$ cat src/rtl/hsk_pkg.sv
// hsk_pkg: shared constants, FSM state encodings and clog2 helper for the Pi handshake transmitter
package hsk_pkg;
    localparam int BYTE_W = 8;
    localparam logic [1:0] ST_IDLE     = 2'd0;
    localparam logic [1:0] ST_SETUP    = 2'd1;
    localparam logic [1:0] ST_WAIT_ACK = 2'd2;
    function automatic int clog2(input int v);
        int r;
        r = 0;
        while ((1 << r) < v) r++;
        return r;
    endfunction
endpackage

$ cat src/rtl/hsk_tx_fifo.sv
// hsk_tx_fifo: DEPTH-entry byte FIFO; ports: i_clk, i_reset (async), i_wr_en/i_wr_data (write),
// i_rd_en (pop), o_rd_data (combinational head), o_full, o_empty
module hsk_tx_fifo
    import hsk_pkg::*;
#(
    parameter int DEPTH = 4
) (
    input  logic              i_clk,
    input  logic              i_reset,
    input  logic              i_wr_en,
    input  logic [BYTE_W-1:0] i_wr_data,
    input  logic              i_rd_en,
    output logic [BYTE_W-1:0] o_rd_data,
    output logic              o_full,
    output logic              o_empty
);
    localparam int AW = clog2(DEPTH);
    // one extra pointer bit distinguishes full from empty when the indices match
    logic [AW:0]       r_wr_ptr, r_rd_ptr;
    logic [BYTE_W-1:0] r_mem [DEPTH];
    logic              w_wr, w_rd;
    assign o_empty   = r_wr_ptr == r_rd_ptr;
    assign o_full    = (r_wr_ptr[AW] != r_rd_ptr[AW]) && (r_wr_ptr[AW-1:0] == r_rd_ptr[AW-1:0]);
    assign w_wr      = i_wr_en && !o_full;
    assign w_rd      = i_rd_en && !o_empty;
    assign o_rd_data = r_mem[r_rd_ptr[AW-1:0]];
    always_ff @(posedge i_clk or posedge i_reset) begin
        if (i_reset) begin
            r_wr_ptr <= '0;
            r_rd_ptr <= '0;
        end else begin
            if (w_wr) r_wr_ptr <= r_wr_ptr + 1'b1;
            if (w_rd) r_rd_ptr <= r_rd_ptr + 1'b1;
        end
    end
    always_ff @(posedge i_clk) begin
        if (w_wr) r_mem[r_wr_ptr[AW-1:0]] <= i_wr_data;
    end
endmodule

$ cat src/rtl/pi_hsk_tx.sv
// pi_hsk_tx: fabric-to-Pi byte transmitter using a toggle handshake; ports: i_clk, i_reset (async),
// i_in_data/i_in_valid/o_in_ready (fabric side), i_pi_hsk_raw (Pi ack), o_pi_data/o_fpga_hsk (to Pi),
// o_busy, o_tx_err (sticky ack timeout), i_clear_err
module pi_hsk_tx
    import hsk_pkg::*;
#(
    parameter int DEPTH          = 4,
    parameter int SETUP_CYCLES   = 2,
    parameter int TIMEOUT_CYCLES = 1000000
) (
    input  logic              i_clk,
    input  logic              i_reset,
    input  logic [BYTE_W-1:0] i_in_data,
    input  logic              i_in_valid,
    output logic              o_in_ready,
    input  logic              i_pi_hsk_raw,
    output logic [BYTE_W-1:0] o_pi_data,
    output logic              o_fpga_hsk,
    output logic              o_busy,
    output logic              o_tx_err,
    input  logic              i_clear_err
);
    localparam int SW = clog2(SETUP_CYCLES) + 1;
    localparam int TW = clog2(TIMEOUT_CYCLES + 1) + 1;
    localparam logic [SW-1:0] SETUP_LOAD = SW'(SETUP_CYCLES - 1);
    // with the timeout disabled this becomes all ones, so the counter just saturates
    localparam logic [TW-1:0] TO_LAST = TW'(TIMEOUT_CYCLES - 1);
    localparam bit TO_EN = TIMEOUT_CYCLES != 0;
    logic [1:0]        r_sync;
    logic [1:0]        r_state;
    logic [SW-1:0]     r_setup_cnt;
    logic [TW-1:0]     r_to_cnt;
    logic              r_hsk, r_err;
    logic [BYTE_W-1:0] r_data;
    logic [BYTE_W-1:0] w_fifo_data;
    logic              w_full, w_empty, w_pop, w_ack, w_to_hit, w_pi_hsk_s;
    hsk_tx_fifo #(.DEPTH(DEPTH)) u_fifo (
        .i_clk     (i_clk),
        .i_reset   (i_reset),
        .i_wr_en   (i_in_valid),
        .i_wr_data (i_in_data),
        .i_rd_en   (w_pop),
        .o_rd_data (w_fifo_data),
        .o_full    (w_full),
        .o_empty   (w_empty)
    );
    assign w_pi_hsk_s = r_sync[1];
    assign w_pop      = r_state == ST_IDLE && !w_empty;
    // an echo only counts once the request has actually been toggled
    assign w_ack      = r_state == ST_WAIT_ACK && w_pi_hsk_s == r_hsk;
    assign w_to_hit   = TO_EN && r_state == ST_WAIT_ACK && !w_ack && r_to_cnt == TO_LAST;
    assign o_in_ready = !w_full;
    assign o_pi_data  = r_data;
    assign o_fpga_hsk = r_hsk;
    assign o_tx_err   = r_err;
    assign o_busy     = r_state != ST_IDLE || !w_empty;
    always_ff @(posedge i_clk or posedge i_reset) begin
        if (i_reset) begin
            r_sync      <= '0;
            r_state     <= ST_IDLE;
            r_setup_cnt <= '0;
            r_to_cnt    <= '0;
            r_hsk       <= 1'b0;
            r_err       <= 1'b0;
            r_data      <= '0;
        end else begin
            r_sync <= {r_sync[0], i_pi_hsk_raw};
            if (w_to_hit) r_err <= 1'b1;
            else if (i_clear_err) r_err <= 1'b0;
            case (r_state)
                ST_IDLE: begin
                    if (!w_empty) begin
                        r_data      <= w_fifo_data;
                        r_setup_cnt <= SETUP_LOAD;
                        r_state     <= ST_SETUP;
                    end
                end
                ST_SETUP: begin
                    if (r_setup_cnt == '0) begin
                        r_hsk    <= !r_hsk;
                        r_to_cnt <= '0;
                        r_state  <= ST_WAIT_ACK;
                    end else begin
                        r_setup_cnt <= r_setup_cnt - 1'b1;
                    end
                end
                ST_WAIT_ACK: begin
                    if (w_ack) r_state <= ST_IDLE;
                    else if (r_to_cnt != TO_LAST) r_to_cnt <= r_to_cnt + 1'b1;
                end
                default: r_state <= ST_IDLE;
            endcase
        end
    end
endmodule
$ cat config.mk
export PLATFORM = ihp-sg13g2
export DESIGN_NAME = pi_hsk_tx
export DESIGN_NICKNAME = d
export VERILOG_FILES = /design/src/rtl/hsk_pkg.sv /design/src/rtl/hsk_tx_fifo.sv /design/src/rtl/pi_hsk_tx.sv
export SDC_FILE = /design/constraint.sdc
export NUM_CORES = 1
export LEC_CHECK = 0
export BUFFER_PORTS_ARGS = -buffer_cell sg13g2_buf_2
export CORE_UTILIZATION = 53
export CTS_CLUSTER_SIZE = 4
export DETAILED_ROUTE_END_ITERATION = 16
export GPL_ROUTABILITY_DRIVEN = 0
export PLACE_DENSITY = 0.79
export SLEW_MARGIN = 0
export SYNTH_ARGS = -nofsm -noshare
export SYNTH_HDL_FRONTEND = slang
export SYNTH_SLANG_ARGS = --single-unit
$ cat constraint.sdc
create_clock -name i_clk -period 1.2 [get_ports i_clk]
set_input_delay 0.06 -clock i_clk [delete_from_list [all_inputs] [get_ports i_clk]]
set_output_delay 0.06 -clock i_clk [all_outputs]
set_load 0.05 [all_outputs]
==> Word level (Yosys, flattened, before mapping) <==
Memories as Yosys holds them, arrays and structs flattened. A register that Yosys moved wholly into a read port is not among the register bits.
Cells that the tools add are included.
{ "op_classes": {"n_eq_ne": 14, "bitwise": 1, "n_mux": 14, "reduce_logical": 23, "add_sub_neg": 4} }
{ "ops": {"columns": ["op", "n"], "rows": [
  ["$mux 21", 3],
  ["$pmux 21 s2", 1],
  ["$add 21x1->21 const B", 1],
  ["$eq 21x20->1 const B", 1],
  ["$ne 21x20->1 const B", 1],
  ["$ne 2x2->1 const B", 5],
  ["$mux 2", 4],
  ["$reduce_bool 2->1", 4],
  ["$logic_and 1x1->1", 7],
  ["$add 3x1->3 const B", 2],
  ["$pmux 2 s3", 1],
  ["$reduce_and 3->1", 2],
  ["$logic_not 1->1", 4],
  ["$logic_not 2->1", 2],
  ["$mux 1", 4],
  ["$pmux 2 s2", 1],
  ["$reduce_and 2->1", 2],
  ["$reduce_and 4->1", 1],
  ["$eq 3x3->1", 1],
  ["$eq 2x1->1 const B", 1],
  ["$eq 2x2->1", 1],
  ["$eq 2x2->1 const B", 1],
  ["$ne 2x1->1 const B", 1],
  ["$sub 2x1->2 const B", 1],
  ["other kinds (4)", 4]
]} }
{ "totals": {"wordCells": 65, "ram_bits": 32, "reg_bits": 35, "mem_count": 1} }
{ "memory_table": {"columns": ["memory", "words", "word_bits", "read_ports", "rd_clocked_by_memory_dff", "write_ports", "line", "text"], "rows": [
  ["u_fifo.r_mem", 4, 8, 1, 1, 1, "hsk_tx_fifo.sv:20", "logic [BYTE_W-1:0] r_mem [DEPTH];"]
]} }

==> Longest topological paths before layout <==
Gate-level depths: netlist (run 1).
{ "logic_depth": {"depth_word": 6, "depth_mapped": 6} }

==> By module <==
Synthesis (run 1) repeated with hierarchy kept, for this count alone.
{ "hier_totals": {"hier_cells": 309, "area_unflattened_um2": 6631.6} }
{ "by_module_without_submodules": {"columns": ["mod", "cells_per_inst", "n_inst", "seq_area_each_um2", "area_per_inst_um2"], "rows": [
  ["pi_hsk_tx", 192, 1, 1812.6, 3480.0],
  ["hsk_tx_fifo", 117, 1, 1861.6, 3151.6]
]} }

==> Worst setup path after synthesis (run 1) <==
OpenSTA, ideal clock, no wires.
{ "synth_timing": {"path_kind": "register to register", "startpoint": "register u_fifo.r_wr_ptr[0]", "endpoint": "memory u_fifo.r_mem[1][0]", "path_stages_with_launch": 7, "t_required_ps": 1078, "n_path_buf": 1, "t_arrival_ps": 1353, "setup_slack_ps": -275, "setup_time_ps": 122, "path_cell_list": "dfrbpq_1 -> xnor2_1 -> nand3b_1 -> nand3_1 -> or2_1 -> buf_2 -> mux2_1"} }
{ "synth_via": {"elab_chain_len": 6} }
{ "synth_rtl": {"columns": ["element", "line", "text"], "rows": [
  ["start, declared", "hsk_tx_fifo.sv:19", "logic [AW:0] r_wr_ptr, r_rd_ptr;"],
  ["start signal, assigned", "hsk_tx_fifo.sv:32", "if (w_wr) r_wr_ptr <= r_wr_ptr + 1'b1;"],
  ["$eq 2x2->1", "hsk_tx_fifo.sv:23", "assign o_full = (r_wr_ptr[AW] != r_rd_ptr[AW]) && (r_wr_ptr[AW-1:0] == r_rd_ptr[AW-1:0]);"],
  ["$logic_and 1x1->1", "hsk_tx_fifo.sv:23", null],
  ["$logic_not 1->1", null, null],
  ["via o_in_ready", "pi_hsk_tx.sv:15", "output logic o_in_ready,"],
  ["$logic_and 1x1->1", "hsk_tx_fifo.sv:24", "assign w_wr = i_wr_en && !o_full;"],
  ["$mux 1", "hsk_tx_fifo.sv:37", "if (w_wr) r_mem[r_wr_ptr[AW-1:0]] <= i_wr_data;"],
  ["$mux 1 (implied by the code)", "hsk_tx_fifo.sv:37", null],
  ["end, declared", "hsk_tx_fifo.sv:20", null]
]} }
The timed path passes the listed nets, and every way through them passes these cells.

==> Worst setup path in the final report (run 1) <==
{ "layout_timing": {"startpoint": "register r_to_cnt[8]", "endpoint": "register r_to_cnt[0]"} }
{ "layout_via": {"elab_chain_len": 3} }
{ "layout_rtl": {"columns": ["element", "line", "text"], "rows": [
  ["start, declared", "pi_hsk_tx.sv:32", "logic [TW-1:0] r_to_cnt;"],
  ["start signal, assigned", "pi_hsk_tx.sv:89", "else if (r_to_cnt != TO_LAST) r_to_cnt <= r_to_cnt + 1'b1;"],
  ["$ne 21x20->1", "pi_hsk_tx.sv:89", null],
  ["$ne 2x1->1 (no line)", null, null],
  ["$reduce_and 4->1 (no line)", null, null]
]} }
No other way between the ends.
A chain may end at the register's enable or synchronous reset.

==> flow_summary.json, run 1 <==
{
  "cts.path.max_buffers": 2,
  "worst_pin_slew_ps": 314,
  "leakagePower_nw": 271,
  "ys_ff_latch": 75,
  "finalWirelength_mm": 10.6,
  "yosysWarnings": 1,
  "fmax_ghz": 0.813,
  "hpwl_mm": 7.44,
  "drv_slew": 0,
  "clock_skew_ps": 3.58,
  "synth_flop_cell": "dfrbpq_1",
  "grt_pass1_wl_mm": 16.8,
  "seq_area_frac_synth_pct": 56.7,
  "antenna_found_initial": 0,
  "instances_no_fill": 453,
  "insertion_delay_ps": 330,
  "nWellTaps": 0,
  "timing.hold.ws_ps": 88.7,
  "clock_sinks": 75,
  "power_mw": 9.62,
  "synth_cells": 296,
  "antenna_cells": 0,
  "htree_levels": 4,
  "syn_area_um2": 6480,
  "tns_ps": -68.1,
  "design_area_um2": 8310,
  "critical_path_arrival_ps": 1430,
  "ioPinCount": 25,
  "grt_max_degree": 17,
  "violations": "fanout limit, setup timing",
  "finalCritPeriodShare_pct": 102,
  "post_drt_via_cell_ratio": 5.89,
  "yosys.area.top_type": "dfrbpq_1",
  "criticalPathCategory": "flip-flop to flip-flop",
  "finalHoldViolCount": 0,
  "status": "finished with violations",
  "syn_area_per_cell_um2": 21.9,
  "synthToLayoutAreaGrowth_pct": 28.2,
  "irDropWorstVdd_v": 0.00970,
  "track_usage_pct": 6.97,
  "drc": 0,
  "r2r-end": "r_to_cnt[0]",
  "layout.nets": 453,
  "ant_nets": 0,
  "grt_pass1_vias": 2731,
  "vias": 2667,
  "critPathCaptureType": "flip-flop",
  "first_iter_violations": 145,
  "cts_buffers": 17,
  "die_h_um": 146,
  "port_buffers": 24,
  "placed_area_um2": 7380,
  "drv_cap": 0,
  "setup_ws_ps": -30.0,
  "utilization_pct": 71.4,
  "synth_cell_types": 32,
  "period_minus_slack_ps": 1230,
  "dieArea_um2": 21200,
  "r2r-start": "r_to_cnt[8]",
  "rsz0062_at_grt": "yes",
  "core-area_um2": 11600,
  "clkTransAtPathRegs_ps": 30,
  "netlist.area_leader.share_pct": 56.7,
  "setup_viol": 4,
  "power.density_nw_per_um2": 1160,
  "cts_root_buffer": "buf_4",
  "cts_tree": "built",
  "num_rows": 28,
  "synth_common_cells": "dfrbpq_1, mux2_1, nand3_1, o21ai_1",
  "crit_fanout": 7,
  "wl_per_cell_um": 23.4,
  "layout-drive-gt1-share_pct": 20.1,
  "ys_top_cells_by_area": "dfrbpq_1, mux2_1, mux4_1, xnor2_1, nand4_1",
  "initial_utilization_pct": 55.7,
  "synth.most_common_cell": "dfrbpq_1",
  "slew_headroom_pct": 87.5,
  "start_kind": "flip-flop",
  "fanout_violations": 1,
  "gr-total-overflow": 0,
  "place_worst_setup_slack_ps": -16.8,
  "r2r_slack_ps": -30,
  "die_w_um": 146,
  "cp_data_required_time_ps": 1400,
  "reg2regPathDepth": 6,
  "first_pass_iters": 4,
  "placed_cells": 396,
  "min_path_type": "input pin to async pin"
}
[worst max-delay path by stage]
stage	slack, ps	startpoint	depth (start not counted)	endpoint
5_1_grt	-90	r_to_cnt[8]	7	o_tx_err
3_5_place_dp	-20	r_to_cnt[12]	6	r_to_cnt[19]
2_1_floorplan	-190	u_fifo.r_wr_ptr[0]	6	u_fifo.r_mem[1][0]
6_report	-30	r_to_cnt[8]	6	r_to_cnt[0]
3_3_place_gp	40	r_to_cnt[8]	6	r_to_cnt[2]
4_1_cts	-6	r_to_cnt[11]	6	r_to_cnt[19]
[metal layers]
layer,track usage [%],wire length (um)
Metal3,10.0,4230
Metal2,19.0,6240
Metal4,0,107
Metal5,0,0
[placed cells by master (no fill, tap or decap), drive strengths merged, types with 3 or more instances in the layout]
cell type / n
dlygate4sd3: 11
dfrbpq: 75
nand3b: 3
xor2: 3
nor3: 4
nor4: 5
and3: 5
nand4: 13
mux2: 48
or4: 4
nand2: 12
nor2: 13
xnor2: 10
buf: 123
or3: 4
nor2b: 9
a21oi: 12
nand3: 15
mux4: 8
inv: 17
tiehi: 32
and2: 4
o21ai: 14
[kinds of logic (layout without fill, tap and decap cells)]
logic type                Yosys count  count (layout)  synth area share (%)
muxes                              56              56                  18.1
AOI/OAI and AO/OA                  30              30                  4.42
xor gates and xnor gates           13              13                  2.91
DFF                                75              75                  56.7
buffers and inverters              25             151                  2.55
and+or+nand+nor                    96              96                  15.1
other                               1              32                 0.112
[what timing repair did]
action	4_1_cts	5_1_grt
setup buffers	2	13
pin swaps	3	22
hold buffers	11	0
setup endpoints to repair	4	34
hold endpoints to repair	36	0
gates resized for setup	1	29
[sequential cells by signal, summed over array words and instances, names as in the netlist]
register,flops
u_fifo.r_rd_ptr,3
r_to_cnt,21
r_sync,2
u_fifo.r_wr_ptr,3
o_fpga_hsk,1
o_pi_data,8
o_tx_err,1
r_setup_cnt,2
u_fifo.r_mem,32
r_state,2
[layout make-up]
type / instances / area [um^2]
flip-flops and latches: 75 / 3690
fillers: 494 / 3330
multi-input cells: 195 / 2690
repair buffers: 107 / 1130
clock buffers: 27 / 464
tie cells: 32 / 232
inverters: 12 / 67.1
clock inverters: 5 / 27.2
[power breakdown]
part | switching [mW] | total [mW] | internal, mW
clock | 0.684 | 1.79 | 1.11
combinational | 1.30 | 2.85 | 1.56
sequential | 0.318 | 4.98 | 4.66
total | 2.30 | 9.62 | 7.32
[critical path, stage by stage (launching register included)]
cell      delay (ps)
dfrbpq_2         190
or4_1            210
nor4_2           190
nand3_1          160
buf_4            130
a21o_1           130
o21ai_1          100
No activity file was read; power rests on OpenSTA's default activity.
==> inputs of run 2 (changes only) <==
--- a/config.mk
+++ b/config.mk
@@ -11,6 +11,7 @@
 export DETAILED_ROUTE_END_ITERATION = 16
 export GPL_ROUTABILITY_DRIVEN = 0
 export PLACE_DENSITY = 0.79
+export SETUP_SLACK_MARGIN = 0.5
 export SLEW_MARGIN = 0
 export SYNTH_ARGS = -nofsm -noshare
 export SYNTH_HDL_FRONTEND = slang
==> run 2 against run 1 <==
The flow still finishes with violations (fanout limit, setup timing). Clock skew up 1.7 ps. Worst hold slack gained 23 ps. Via count grew 11%. Sequential power increased by 2%. First-iteration DRC count up 90%. Maximum frequency is 7.2% lower. Critical path depth rose by 1. Core utilization is 4.9 points higher.
==> flow_summary.json, run 2 (same netlist as run 1, synthesis figures left out) <==
{
  "place_worst_setup_slack_ps": -67.2,
  "grt_max_degree": 17,
  "first_pass_iters": 4,
  "metal4_length_mm": 1.04,
  "layout-drive-gt1-share_pct": 28.5,
  "drv_slew": 0,
  "largest_register_ffs": 32,
  "layout_common_cells": "buf_1, dfrbpq_1, mux2_1, buf_8, buf_2",
  "crit_slowest_cell": "nand3b_1",
  "ioPinCount": 25,
  "antenna_cells": 0,
  "cts_root_buffer": "buf_4",
  "clkTransAtPathRegs_ps": 40,
  "finalWirelength_mm": 13.3,
  "first_iter_violations": 276,
  "metal3_length_mm": 4.51,
  "antenna_found_initial": 0,
  "finalCritPeriodShare_pct": 111,
  "grt_util_metal4_pct": 0.347,
  "slew_headroom_pct": 89.8,
  "cts_tree": "built",
  "design_area_um2": 8880,
  "grt_pass1_vias": 3026,
  "layout.nets": 481,
  "crit_fanout": 5,
  "wl_per_cell_um": 27.6,
  "port_buffers": 24,
  "placed_area_um2": 7420,
  "track_usage_pct": 8.56,
  "fanout_violations": 1,
  "critPathBufInv": 3,
  "wl_metal2_mm": 7.67,
  "hpwl_mm": 8.06,
  "slowest_delay_ps": 270,
  "rsz0062_at_grt": "yes",
  "irDropWorstVdd_v": 0.00964,
  "setup_ws_ps": -126,
  "busiest_layer": "Metal2",
  "die_w_um": 146,
  "num_rows": 28,
  "cp_cell_sequence": "xnor2_1 > nand3b_1 > buf_4 > nand4_1 > buf_2 > buf_8 > mux2_1",
  "clock_skew_ps": 5.26,
  "critPathCaptureType": "flip-flop",
  "drv_cap": 0,
  "htree_levels": 4,
  "dieArea_um2": 21200,
  "grt_pass1_wl_mm": 20.2,
  "cts_buffers": 17,
  "start_kind": "flip-flop",
  "vias": 2948,
  "insertion_delay_ps": 340,
  "critical_path_arrival_ps": 1550,
  "clock_sinks": 75,
  "ant_nets": 0,
  "initial_utilization_pct": 55.7,
  "synthToLayoutAreaGrowth_pct": 37.1,
  "criticalPathCategory": "flip-flop to flip-flop",
  "violations": "fanout limit, setup timing",
  "crit_family": "buffers and inverters",
  "fmax_ghz": 0.754,
  "post_drt_via_cell_ratio": 6.13,
  "die_h_um": 146,
  "cts.path.max_buffers": 2,
  "worst_pin_slew_ps": 255,
  "gr-total-overflow": 0,
  "grtUsagemetal2_pct": 24.4,
  "leakagePower_nw": 257,
  "period_minus_slack_ps": 1330,
  "grt.metal3_usage_pct": 11.2,
  "setup_viol": 31,
  "cp_data_required_time_ps": 1420,
  "nWellTaps": 0,
  "finalHoldViolCount": 0,
  "drc": 0,
  "status": "finished with violations",
  "power.density_nw_per_um2": 1210,
  "final_common_cell": "buf_1",
  "core-area_um2": 11600,
  "min_path_type": "input pin to flip-flop"
}
[run 2: cell types whose count changed in the layout (fill, tap and decap cells not counted), moves of 4 or more]
| cell | change |
|---|---|
| buf_1 | +8 |
| buf_2 | +4 |
| buf_8 | +16 |
| dfrbpq_1 | -13 |
| dfrbpq_2 | +13 |
[run 2: final timing paths]
check	from	slack, ps	to	cells after the start
min	i_in_valid	110	u_fifo.r_wr_ptr[0]	5
max	u_fifo.r_rd_ptr[0]	-130	u_fifo.r_mem[3][7]	7
max reg2reg	u_fifo.r_rd_ptr[0]	-130	u_fifo.r_mem[3][7]	7
max in group asynchronous	i_reset	730	r_to_cnt[1]	3
min in group asynchronous	i_reset	150	o_pi_data[5]	3
min reg2reg	r_sync[0]	210	r_sync[1]	0
[run 2: tightest hold or removal path: stages]
cell	delay, ps
buf_2	80
nand2_2	50
buf_1	70
buf_2	80
xnor2_1	60
[run 2: final cells by class]
cell class / instances / area (um^2)
Clock buffer: 27 / 464
Tie cell: 32 / 232
Sequential cell: 75 / 3720
Clock inverter: 5 / 27.2
Fill cell: 418 / 2750
Inverter: 12 / 72.6
Timing Repair Buffer: 135 / 1640
Multi-Input combinational cell: 195 / 2730
[run 2: where the power goes]
group	total [mW]	switching [mW]	internal, mW
combinational	3.79	1.58	2.21
clock	1.82	0.707	1.11
sequential	5.10	0.414	4.69
[run 2: layer usage]
metal / vias to the layer above / part of all wire [%]
Metal5: - / 0.31
Metal1: 1469 / -
Metal4: 4 / 7.8
Metal2: 1325 / 58
Metal3: 150 / 34
[run 2: repair_timing]
item,in CTS,in global routing
endpoints found under the setup margin,85,85
hold buffers,11,0
cloned,0,0
gates resized for setup,66,23
pin swaps,28,14
endpoints found under the hold margin,36,0
setup buffers,35,9
[run 2: through the flow]
stage | hold WS [ps] | utilization (%) | total power, mW | TNS, ps | instances
after global placement | 160 | 63.8 | 7.65 | 0 | 394
after global routing | 85.5 | 76.3 | 11.2 | -5110 | 481
final | 112 | 76.3 | 10.7 | -1700 | 481
after detailed placement | 159 | 63.8 | 7.76 | -917 | 394
after CTS | 6.77 | 74.8 | 10.4 | -32.7 | 472
after floorplan | 92.2 | - | 7.07 | -4620 | 327
==> inputs of run 3 (changes only) <==
--- a/config.mk
+++ b/config.mk
@@ -6,11 +6,12 @@
 export NUM_CORES = 1
 export LEC_CHECK = 0
 export BUFFER_PORTS_ARGS = -buffer_cell sg13g2_buf_2
-export CORE_UTILIZATION = 53
+export CORE_UTILIZATION = 59
 export CTS_CLUSTER_SIZE = 4
 export DETAILED_ROUTE_END_ITERATION = 16
 export GPL_ROUTABILITY_DRIVEN = 0
-export PLACE_DENSITY = 0.79
+export PLACE_DENSITY = 0.83
+export RECOVER_POWER = 100
 export SETUP_SLACK_MARGIN = 0.5
 export SLEW_MARGIN = 0
 export SYNTH_ARGS = -nofsm -noshare
==> constraint.sdc (replaced) <==
create_clock -name i_clk -period 1.29 [get_ports i_clk]
set_input_delay 0.0645 -clock i_clk [delete_from_list [all_inputs] [get_ports i_clk]]
set_output_delay 0.0645 -clock i_clk [all_outputs]
set_load 0.05 [all_outputs]
==> run 3 against run 2 <==
The flow finishes with violations (fanout limit). Largest cell class unchanged. Register-to-register slack improved by 130 ps. Clock power is 8% lower. Core utilization up 3.2 points. Cell count down 2.5%. Worst setup slack improved by 130 ps. Critical path depth unchanged. Design area decreased by 4.8%. Power shrank 14%. Non-clock buffer count fell by 12. First-iteration DRC count decreased by 18%. Worst hold slack worse by 76 ps. Critical path type unchanged. Combinational power is 25% lower. Critical endpoint is now r_to_cnt[19].
==> flow_summary.json, run 3 (same netlist as run 1, synthesis figures left out) <==
{
  "vias": 2845,
  "finalWirelength_mm": 12.1,
  "hpwl_mm": 7.60,
  "period_minus_slack_ps": 1280,
  "drv_cap": 0,
  "largest_register_ffs": 32,
  "grt_max_degree": 17,
  "r2r_slack_ps": 8,
  "final_common_cell": "buf_1",
  "nWellTaps": 0,
  "gr-total-overflow": 0,
  "crit_slowest_cell": "dfrbpq_2",
  "first_iter_violations": 226,
  "status": "finished with violations",
  "drv_slew": 0,
  "fanout_violations": 1,
  "layout-drive-gt1-share_pct": 20.5,
  "clkTransAtPathRegs_ps": 30,
  "die_h_um": 140,
  "cts.path.max_buffers": 2,
  "initial_utilization_pct": 60.9,
  "power.density_nw_per_um2": 1090,
  "grt_pass1_vias": 2784,
  "wl_metal2_mm": 6.81,
  "port_buffers": 24,
  "fmax_ghz": 0.780,
  "reg2regPathDepth": 7,
  "cts_tree": "built",
  "critical_path_arrival_ps": 1500,
  "violations": "fanout limit",
  "antenna_found_initial": 0,
  "metal4_length_um": 381,
  "synthToLayoutAreaGrowth_pct": 30.6,
  "critPathCaptureType": "flip-flop",
  "placed_area_um2": 7190,
  "nFillCells": 380,
  "r2r-end": "r_to_cnt[19]",
  "ant_nets": 0,
  "criticalPathCategory": "flip-flop to flip-flop",
  "critPathBufInv": 2,
  "cts_root_buffer": "buf_4",
  "cp_cell_sequence": "nand4_1 > buf_2 > nor4_2 > buf_2 > nand4_1 > xnor2_1 > mux2_1",
  "slowest_delay_ps": 200,
  "crit_fanout": 5,
  "instances_no_fill": 469,
  "cp.depth": 7,
  "setup_viol": 0,
  "layout_common_cells": "buf_1, dfrbpq_1, mux2_1, tiehi, buf_8",
  "placed_cells": 374,
  "dieArea_um2": 19500,
  "whs_endpoint": "u_fifo.r_wr_ptr[1]",
  "post_drt_via_cell_ratio": 6.07,
  "clock_sinks": 75,
  "finalCritPeriodShare_pct": 99.3,
  "antenna_cells": 0,
  "worst_pin_slew_ps": 254,
  "wl_per_cell_um": 25.7,
  "timing.hold.ws_ps": 35.3,
  "first_pass_iters": 4,
  "min_from": "i_in_valid",
  "metal3_length_mm": 4.86,
  "min_path_type": "input pin to flip-flop",
  "r2r-start": "r_to_cnt[0]",
  "tns_ps": 0,
  "layout.nets": 469,
  "cts_buffers": 17,
  "drc": 0,
  "clock_skew_ps": 9.33,
  "track_usage_pct": 8.38,
  "htree_levels": 4,
  "grt_pass1_wl_mm": 18.4,
  "ioPinCount": 25,
  "start_kind": "flip-flop",
  "hold_depth": 4,
  "core-area_um2": 10600,
  "crit_family": "simple AND/OR/NAND/NOR gates",
  "design_area_um2": 8460,
  "finalHoldViolCount": 0,
  "num_rows": 27,
  "cp_data_required_time_ps": 1510,
  "leakagePower_nw": 206,
  "insertion_delay_ps": 340,
  "slew_headroom_pct": 89.9,
  "irDropWorstVdd_v": 0.00977,
  "rsz0062_at_grt": "yes",
  "die_w_um": 140
}
run 3: cell types whose count changed in the layout (fill, tap and decap cells not counted), moves of 6 or more:
cell / previous run / this run
buf_1: 69 / 88
buf_8: 43 / 26
buf_2: 35 / 21
dfrbpq_1: 51 / 57
dfrbpq_2: 24 / 18
run 3: cell type report:
| type | instances | area (um^2) | share of cell area (%) |
|---|---|---|---|
| clock inverters | 5 | 27.2 | 0.322 |
| flip-flops and latches | 75 | 3710 | 43.8 |
| tie cells | 32 | 232 | 2.75 |
| repair buffers | 123 | 1240 | 14.7 |
| clock buffers | 27 | 464 | 5.49 |
| inverters | 12 | 70.8 | 0.837 |
| multi-input cells | 195 | 2710 | 32.1 |
run 3: worst max path at each step:
stage | startpoint | end | slack [ps]
after floorplan | u_fifo.r_wr_ptr[1] | u_fifo.r_mem[1][0] | -100
after global placement | r_to_cnt[12] | r_to_cnt[18] | 110
after detailed placement | r_to_cnt[12] | r_to_cnt[19] | 70
after CTS | r_to_cnt[12] | r_to_cnt[20] | 80
after global routing | r_to_cnt[0] | r_to_cnt[19] | -80
final | r_to_cnt[0] | r_to_cnt[19] | 8
run 3: per-layer routing:
| metal | GRT usage [%] | share of wire, % | up-vias |
|---|---|---|---|
| Metal3 | 12.0 | 40 | 73 |
| Metal2 | 22.7 | 57 | 1332 |
| Metal4 | 0.0715 | 3.2 | 0 |
| Metal5 | 0 | 0 | - |
| Metal1 | - | - | 1440 |
run 3: timing repair:
item,CTS,global route
hold buffers,10,0
endpoints found under the hold margin,34,0
setup endpoints to repair,74,81
resized for setup,39,37
pin swaps,19,28
setup buffers,30,23
run 3: metrics by stage:
step	power [mW]	utilization, %	setup slack, ps
floorplan	6.55	-	-99.2
global placement	6.97	67.6	115
detailed placement	7.07	67.6	71.1
CTS	9.13	77.7	75.1
global route	9.64	79.6	-84.8
finish	9.21	79.6	8.46
run 3: tightest hold or removal path: cells and delay by family:
family	cells	cell delay (ps)
buffers and inverters	2	160
AND/OR/NAND/NOR	1	60
XOR/XNOR	1	50
run 3: power by group:
group	internal [mW]	switching (mW)
clock network	1.03	0.647
logic	1.54	1.33
registers	4.34	0.333
